**src/rtl/spi_arb.sv**
```systemverilog
// rtl/spi_arb.sv - two-requester burst arbiter in front of a shared SPI byte engine
// Optional owner-stall timeout is enabled by defining SPI_ARB_TIMEOUT_EN.
module spi_arb #(
  parameter int CS_SETUP       = 2,
  parameter int CS_HOLD        = 2,
  parameter int TIMEOUT_CYCLES = 256
) (
  input  logic            clk_i,
  input  logic            rstn_i,
  input  logic [1:0]      req_valid_i,
  input  logic [1:0][7:0] req_data_i,
  input  logic [1:0]      req_last_i,
  output logic [1:0]      req_ready_o,
  output logic [1:0]      rsp_valid_o,
  output logic [7:0]      rsp_data_o,
  output logic            eng_start_o,
  output logic [7:0]      eng_txbyte_o,
  input  logic            eng_busy_i,
  input  logic            eng_done_i,
  input  logic [7:0]      eng_rxbyte_i,
  output logic [1:0]      spi_ss_o,
  output logic            err_o
);

  typedef enum logic [2:0] {IDLE, SETUP, ISSUE, WAIT, HOLD} state_t;

  state_t     state, state_nxt;
  logic       owner, owner_nxt;
  logic       last_grant;
  logic       last_flag;
  logic [3:0] phase_cnt;
  logic       accept;
  logic       timeout;

  // Round robin only matters on contention; a lone requester always wins.
  assign owner_nxt = (req_valid_i == 2'b11) ? ~last_grant : req_valid_i[1];
  assign accept    = (state == ISSUE) && req_valid_i[owner] && !eng_busy_i;

  always_comb begin
    state_nxt = state;
    case (state)
      IDLE:  if (|req_valid_i) state_nxt = SETUP;
      SETUP: if (phase_cnt == 4'(CS_SETUP - 1)) state_nxt = ISSUE;
      ISSUE: begin
        if (accept)       state_nxt = WAIT;
        else if (timeout) state_nxt = HOLD;
      end
      WAIT:  if (eng_done_i) state_nxt = last_flag ? HOLD : ISSUE;
      HOLD:  if (phase_cnt == 4'(CS_HOLD - 1)) state_nxt = IDLE;
      default: state_nxt = IDLE;
    endcase
  end

  always_comb begin
    req_ready_o        = 2'b00;
    req_ready_o[owner] = accept;
    eng_start_o        = accept;
    eng_txbyte_o       = accept ? req_data_i[owner] : 8'h00;
    spi_ss_o           = 2'b11;
    if (state != IDLE) spi_ss_o[owner] = 1'b0;
  end

  always_ff @(posedge clk_i) begin
    if (!rstn_i) begin
      state       <= IDLE;
      owner       <= 1'b0;
      last_grant  <= 1'b1;
      last_flag   <= 1'b0;
      phase_cnt   <= 4'd0;
      rsp_valid_o <= 2'b00;
      rsp_data_o  <= 8'h00;
    end else begin
      state <= state_nxt;
      if (state_nxt != state)
        phase_cnt <= 4'd0;
      else if (state == SETUP || state == HOLD)
        phase_cnt <= phase_cnt + 4'd1;
      if (state == IDLE && |req_valid_i) owner <= owner_nxt;
      if (accept) last_flag <= req_last_i[owner];
      if (state == HOLD && state_nxt == IDLE) last_grant <= owner;
      // Done pulses outside WAIT belong to no burst and are dropped.
      rsp_valid_o <= 2'b00;
      if (state == WAIT && eng_done_i) begin
        rsp_valid_o[owner] <= 1'b1;
        rsp_data_o         <= eng_rxbyte_i;
      end
    end
  end

`ifdef SPI_ARB_TIMEOUT_EN
  logic [15:0] stall_cnt;

  assign timeout = (state == ISSUE) && !req_valid_i[owner] &&
                   (stall_cnt == 16'(TIMEOUT_CYCLES - 1));

  always_ff @(posedge clk_i) begin
    if (!rstn_i) begin
      stall_cnt <= 16'd0;
      err_o     <= 1'b0;
    end else begin
      err_o <= timeout;
      if (state != ISSUE || accept)
        stall_cnt <= 16'd0;
      else if (!req_valid_i[owner])
        stall_cnt <= stall_cnt + 16'd1;
    end
  end
`else
  assign timeout = 1'b0;
  assign err_o   = 1'b0;
`endif

endmodule

```
**config.mk**
```make
export PLATFORM = asap7
export DESIGN_NAME = spi_arb
export DESIGN_NICKNAME = d
export VERILOG_FILES = /design/src/rtl/spi_arb.sv
export SDC_FILE = /design/constraint.sdc
export NUM_CORES = 1
export LEC_CHECK = 0
export ABC_AREA = 1
export BUFFER_PORTS_ARGS = -buffer_cell BUFx2_ASAP7_75t_R
export CAP_MARGIN = 10
export CORE_UTILIZATION = 51
export CORNER = WC
export CTS_CLUSTER_SIZE = 14
export DETAILED_ROUTE_END_ITERATION = 10
export MAX_ROUTING_LAYER = M5
export PLACE_DENSITY_LB_ADDON = 0.1
export SLEW_MARGIN = 20
export SYNTH_ARGS = -nofsm -noshare
export SYNTH_HDL_FRONTEND = slang
export SYNTH_SLANG_ARGS = --single-unit
```
**constraint.sdc**
```tcl
# times in ps, capacitances in fF
create_clock -name clk_i -period 410 [get_ports clk_i]
set_input_delay 41 -clock clk_i [delete_from_list [all_inputs] [get_ports clk_i]]
set_output_delay 41 -clock clk_i [all_outputs]
set_load 10 [all_outputs]
```
==> results of run 1 <==
-- state kept, by name, indices dropped and copies added (netlist names) --
register     flops
last_grant       1
last_flag        1
phase_cnt        4
rsp_valid_o      2
owner            1
state            3
rsp_data_o       8
-- metrics by stage --
step	utilization [%]	hold WS, ps	std cells	TNS [ps]
after floorplan	-	56.8	156	0
after global placement	63.5	100	252	0
after detailed placement	63.5	100	252	0
after CTS	67.7	17.9	261	-29.2
after global routing	67.8	14.0	261	-178
final	67.8	19.1	261	-41.1
-- worst max-delay path by stage --
| stage | to | slack [ps] | depth (start not counted) |
|---|---|---|---|
| detailed placement | eng_txbyte_o[2] | 23 | 6 |
| floorplan | eng_txbyte_o[0] | 23 | 7 |
| CTS | spi_ss_o[0] | -5 | 4 |
| global route | eng_txbyte_o[2] | -20 | 6 |
| finish | eng_txbyte_o[6] | -6 | 6 |
| global placement | eng_txbyte_o[2] | 31 | 6 |
-- Yosys cell counts, drive strengths merged --
| cell type | count | share of area (%) |
|---|---|---|
| NAND2 | 14 | 6.9 |
| NAND3 | 5 | 5.9 |
| NOR2 | 17 | 8.2 |
| OR4 | 1 | 0.50 |
| AOI21 | 7 | 4.0 |
| NOR3 | 5 | 3.9 |
| OAI21 | 5 | 2.9 |
| AO21 | 2 | 0.86 |
| BUF | 9 | 6.4 |
| AOI221 | 1 | 1.0 |
| XOR2 | 4 | 3.2 |
| AO22 | 8 | 5.7 |
| OA21 | 20 | 10 |
| TIELO | 1 | 0.22 |
| AOI211 | 1 | 0.86 |
| INV | 28 | 7.1 |
| AND3 | 4 | 1.7 |
| AND2 | 4 | 2.0 |
| DFFHQN | 20 | 29 |
-- per-layer routing --
metal / vias up / track usage [%]
M1: 618 / -
M2: 751 / 14.9
M3: 74 / 16.6
M4: 39 / 3.23
M5: 0 / 3.84
M6: 0 / -
M7: - / -
-- cell type report --
cell class | instances | area, µm² | share of cell area [%]
sequential | 20 | 5.83 | 22.1
inverter | 28 | 1.44 | 5.47
timing repair buffer | 62 | 5.18 | 19.6
clock inverter | 1 | 0.0729 | 0.276
tap | 46 | 1.34 | 5.08
clock buffer | 3 | 0.219 | 0.829
tie | 1 | 0.0437 | 0.166
multi-input combinational | 100 | 12.3 | 46.5
-- where the power goes --
group          internal [µW]  switching [µW]
combinational           10.2            16.2
clock                   6.78            14.7
sequential              46.4           0.820
-- logic make-up (layout without fill, tap and decap cells) --
logic type	Yosys count	after routing
and+or+nand+nor	50	52
AOI/OAI and AO/OA	44	44
buffers and inverters	37	94
DFF	20	20
xor gates and xnor gates	4	4
other	1	1
-- repair_timing --
item / 4_1_cts / 5_1_grt
cloned: 2 / 0
endpoints found under the setup margin: 12 / 12
setup buffers: 3 / 0
pin swaps: 5 / 1
endpoints found under the hold margin: 0 / 0
resized for setup: 31 / 2
-- worst max-delay path, stage by stage, from the launching register on --
cell,delay (ps)
DFFHQNx1,105
INVx4,19
NAND2x2,22
NOR2x2,31
AND3x4,48
AO22x2,44
BUFx6f,35
==> results.json, run 1 <==
{
  "hold_path_class": "input port to flip-flop",
  "p_per_area_nw_per_um2": 3620,
  "cp_max_fo": 5,
  "dieArea_um2": 69.1,
  "grt_pass1_wl_um": 686,
  "cap_violations": 0,
  "highest_layer": "M5",
  "finalCriticalPeriod_ps": 416,
  "wl_m2_um": 143,
  "violations": "negative setup slack",
  "start_util_pct": 52.3,
  "pin_count": 56,
  "grt_pass1_vias": 1514,
  "die_y_um": 8.32,
  "arrival_ps": 375,
  "worstPathRequired_ps": 369,
  "final.setup_skew_ps": 6.61,
  "antenna_left": 0,
  "hold_violations": 0,
  "holdPathStages": 3,
  "insertedDiodeCount": 0,
  "num_rows": 23,
  "startpoint": "state[1]$_SDFF_PN0_",
  "maxSlewViolCount": 0,
  "dp_hpwl_um": 335,
  "place_area_um2": 24.7,
  "synth_compound_area_share_pct": 25.4,
  "area_delta_synth_final_pct": 29.7,
  "wl_m4_um": 34,
  "gp_congestion": 0.584,
  "m3_length_um": 202,
  "hold_end": "rsp_data_o[0]$_SDFFE_PN0P_",
  "rrSetupSlack_ps": 29,
  "mostFrequentLayoutCells": "54 x BUFx2, 23 x INVx1, 20 x OA21x2, 20 x DFFHQNx1, 14 x NOR2x1",
  "drc": 0,
  "layout-drive-gt1-share_pct": 55.8,
  "route.vias.total": 1482,
  "max_slew.worst_pin.slew_ps": 91.1,
  "io_buffer_count": 54,
  "cts_max_level": 1,
  "final_nets": 248,
  "finalSetupViolCount": 10,
  "fillers": 207,
  "postSynthNetCount": 188,
  "synth_cells": 156,
  "hold_path.startpoint": "eng_rxbyte_i[0]",
  "ys_ff_latch": 20,
  "start_kind": "flip-flop",
  "synth_warnings": 1,
  "finalInstanceArea_um2": 26.4,
  "overflow": 0,
  "final_common_cell": "BUFx2",
  "via_per_inst": 5.68,
  "status": "complete, but fails checks",
  "groute.usage.overall_pct": 10.3,
  "max_freq_ghz": 2.40,
  "layout_setup_ws_ps": -6.16,
  "reg2reg_depth": 7,
  "peakVddDrop_mv": 1.45,
  "worstSetupEndpointType": "output pin",
  "ys_seq_area_share_pct": 28.7,
  "fin_total_pwr_uw": 95.5,
  "cts_max_path_buffers": 2,
  "path_class": "flip-flop to output pin",
  "grt_max_degree": 16,
  "reg2reg_from": "state[0]$_SDFF_PN0_",
  "cts_tree": "done",
  "cts.clk_slew.worst_paths_ps": 57,
  "synthesis.area_um2": 20.3,
  "drtIter0Drc": 17,
  "die_w_um": 8.32,
  "drt_pre_antenna_iters": 2,
  "r2r_end": "rsp_data_o[3]$_SDFFE_PN0P_",
  "coreArea_um2": 38.9,
  "power.leakage_uw": 0.391,
  "relSlewSlack_pct": 71.5,
  "yosys.area_share.simple_pct": 29.1,
  "synth_comb_area_leader": "simple AND/OR/NAND/NOR gates",
  "cts_inserted_buffers": 3,
  "cts_hold_buffers": 0,
  "avgRoutedWirePerCell_um": 1.61,
  "wirelength_um": 419,
  "clk_latency_ps": 70,
  "avgSynthCellArea_um2": 0.130,
  "post-route-period-util_pct": 102,
  "yosys.area_share.adder_pct": 0,
  "synth_xor_area_share_pct": 3.15,
  "cts_sinks": 20,
  "rsz0062_at_grt": "yes",
  "root_buffer": "BUFx2",
  "ys_types": 29,
  "preCtsSetupSlack_ps": 22.5
}
No activity file was read; power rests on OpenSTA's default activity.
==> run 2: changes to the inputs <==
PLACE_DENSITY_LB_ADDON = 0.25   (was 0.1)
==> results.json, run 2 (synthesis gave the netlist of run 1 again) <==
{
  "status": "complete, but fails checks",
  "violations": "negative setup slack",
  "hold_end": "rsp_data_o[6]$_SDFFE_PN0P_",
  "mostFrequentLayoutCells": "53 x BUFx2, 23 x INVx1, 20 x OA21x2, 20 x DFFHQNx1, 14 x NOR2x1",
  "drc": 0,
  "post-route-period-util_pct": 101,
  "grt_max_degree": 16,
  "clk_latency_ps": 69,
  "layout_setup_ws_ps": -2.82,
  "die_y_um": 8.32,
  "final_common_cell": "BUFx2",
  "avgRoutedWirePerCell_um": 1.56,
  "via_per_inst": 5.67,
  "die_w_um": 8.32,
  "largest_reg_flops": 8,
  "pin_count": 56,
  "rsz0062_at_grt": "yes",
  "reg2reg_from": "state[0]$_SDFF_PN0_",
  "cts.clk_slew.worst_paths_ps": 54,
  "rrSetupSlack_ps": 30,
  "grt_pass1_vias": 1562,
  "tns_ps": -9.53,
  "root_buffer": "BUFx2",
  "critPathBufInv": 2,
  "overflow": 0,
  "layout-drive-gt1-share_pct": 55.8,
  "hold_violations": 0,
  "path_depth": 6,
  "cts_sinks": 20,
  "drt_pre_antenna_iters": 2,
  "cpMaxStageDelayCell": "DFFHQNx1",
  "maxSlewViolCount": 0,
  "regMostFlops": "rsp_data_o",
  "peakVddDrop_mv": 1.66,
  "cts_max_level": 1,
  "path_delay_family": "flip-flops",
  "internal_power_uw": 66.0,
  "path_class": "flip-flop to output pin",
  "r2r_end": "rsp_data_o[4]$_SDFFE_PN0P_",
  "insertedDiodeCount": 0,
  "max_freq_ghz": 2.42,
  "whs_ps": 21.3,
  "hold_path.startpoint": "eng_rxbyte_i[6]",
  "start_util_pct": 52.3,
  "cts_max_path_buffers": 2,
  "cts_inserted_buffers": 3,
  "worstSetupEndpointType": "output pin",
  "path_cells": "INVx4, NAND2x2, NOR2x2, AND3x4, AO22x2, BUFx6f",
  "wirelength_um": 406,
  "switchingPower_uw": 30.8,
  "route.vias.total": 1480,
  "cp_max_fo": 5,
  "reg2reg_depth": 7,
  "power.leakage_uw": 0.395,
  "drtIter0Drc": 9,
  "arrival_ps": 372,
  "dieArea_um2": 69.1,
  "area_delta_synth_final_pct": 30.2,
  "holdPathStages": 3,
  "cts_hold_buffers": 0,
  "antenna_left": 0,
  "max_slew.worst_pin.slew_ps": 97.1,
  "cap_violations": 0,
  "worstPathRequired_ps": 369,
  "finalSetupViolCount": 7,
  "hold_path_class": "input port to flip-flop",
  "start_kind": "flip-flop",
  "relSlewSlack_pct": 69.7,
  "p_per_area_nw_per_um2": 3670,
  "coreArea_um2": 38.9,
  "power.share.clock_pct": 23.7,
  "cts_tree": "done",
  "io_buffer_count": 54,
  "dp_hpwl_um": 326,
  "max_stage_delay_ps": 105,
  "final.setup_skew_ps": 6.84,
  "num_rows": 23,
  "finalCriticalPeriod_ps": 413,
  "final_nets": 248,
  "power_frac_seq_pct": 48.6,
  "grt_pass1_wl_um": 674,
  "gp_congestion": 0.587,
  "top_regs": "rsp_data_o: 8 flops, phase_cnt: 4 flops, state: 3 flops",
  "combPwrFrac_pct": 27.7,
  "switching_share_pct": 31.6,
  "groute.usage.overall_pct": 10.1
}
[run 2: what timing repair did]
action                     CTS  global route
resized for setup           31             4
setup endpoints to repair   12            13
gates cloned                 2             0
pin swaps                    0             1
setup buffers                1             2
[run 2: layer usage]
layer  GRT usage, %  vias up  wire (µm)
M6                -        0          0
M7                -        -          0
M4             2.44       39         27
M3             16.1       71        195
M5             4.48        0         33
M1                -      618          -
M2             14.9      752        150
[run 2: power by group through the flow]
| stage | registers, µW | logic (µW) | clock network [µW] |
|---|---|---|---|
| finish | 47.2 | 26.9 | 23.0 |
| global route | 47.3 | 28.1 | 25.0 |
| CTS | 47.2 | 26.8 | 23.4 |
| detailed placement | 49.2 | 26.3 | 0 |
| global placement | 49.2 | 25.8 | 0 |
| floorplan | 49.2 | 21.3 | 0 |
[run 2: worst reg2reg max path, stage by stage (launching register included)]
cell and delay [ps]:
DFFHQNx1 95, BUFx2 69, INVx4 29, NAND2x1 31
NOR2x1 33, INVx2 31, OA21x2 40, OA21x2 31
[run 2: area by class of cell]
class	instances	area [µm²]
Fill cell	205	12.4
Tap cell	46	1.34
Clock buffer	4	0.335
Tie cell	1	0.0437
Inverter	28	1.44
Sequential cell	20	5.83
Timing Repair Buffer	62	5.22
Multi-Input combinational cell	100	12.3
[run 2: through the flow]
step	total power, µW	instances	instance area, µm²	worst slack [ps]	util [%]
5_1_grt	100	261	26.5	-18.4	68.1
2_1_floorplan	70.5	156	20.3	22.8	-
3_3_place_gp	75.0	252	24.7	36.8	63.5
3_5_place_dp	75.5	252	24.7	31.2	63.5
4_1_cts	97.4	259	26.2	-1.64	67.2
6_report	97.2	261	26.5	-2.82	68.1
[run 2: worst max path at each step]
stage	from	to	slack (ps)
6_report	state[1]$_SDFF_PN0_	eng_txbyte_o[4]	-3
5_1_grt	state[1]$_SDFF_PN0_	eng_txbyte_o[4]	-18
4_1_cts	state[1]$_SDFF_PN0_	eng_txbyte_o[1]	-2
3_5_place_dp	state[1]$_SDFF_PN0_	eng_txbyte_o[1]	31
3_3_place_gp	state[2]$_SDFF_PN0_	phase_cnt[1]$_SDFFE_PP0P_	37
2_1_floorplan	state[1]$_SDFF_PN0_	eng_txbyte_o[0]	23
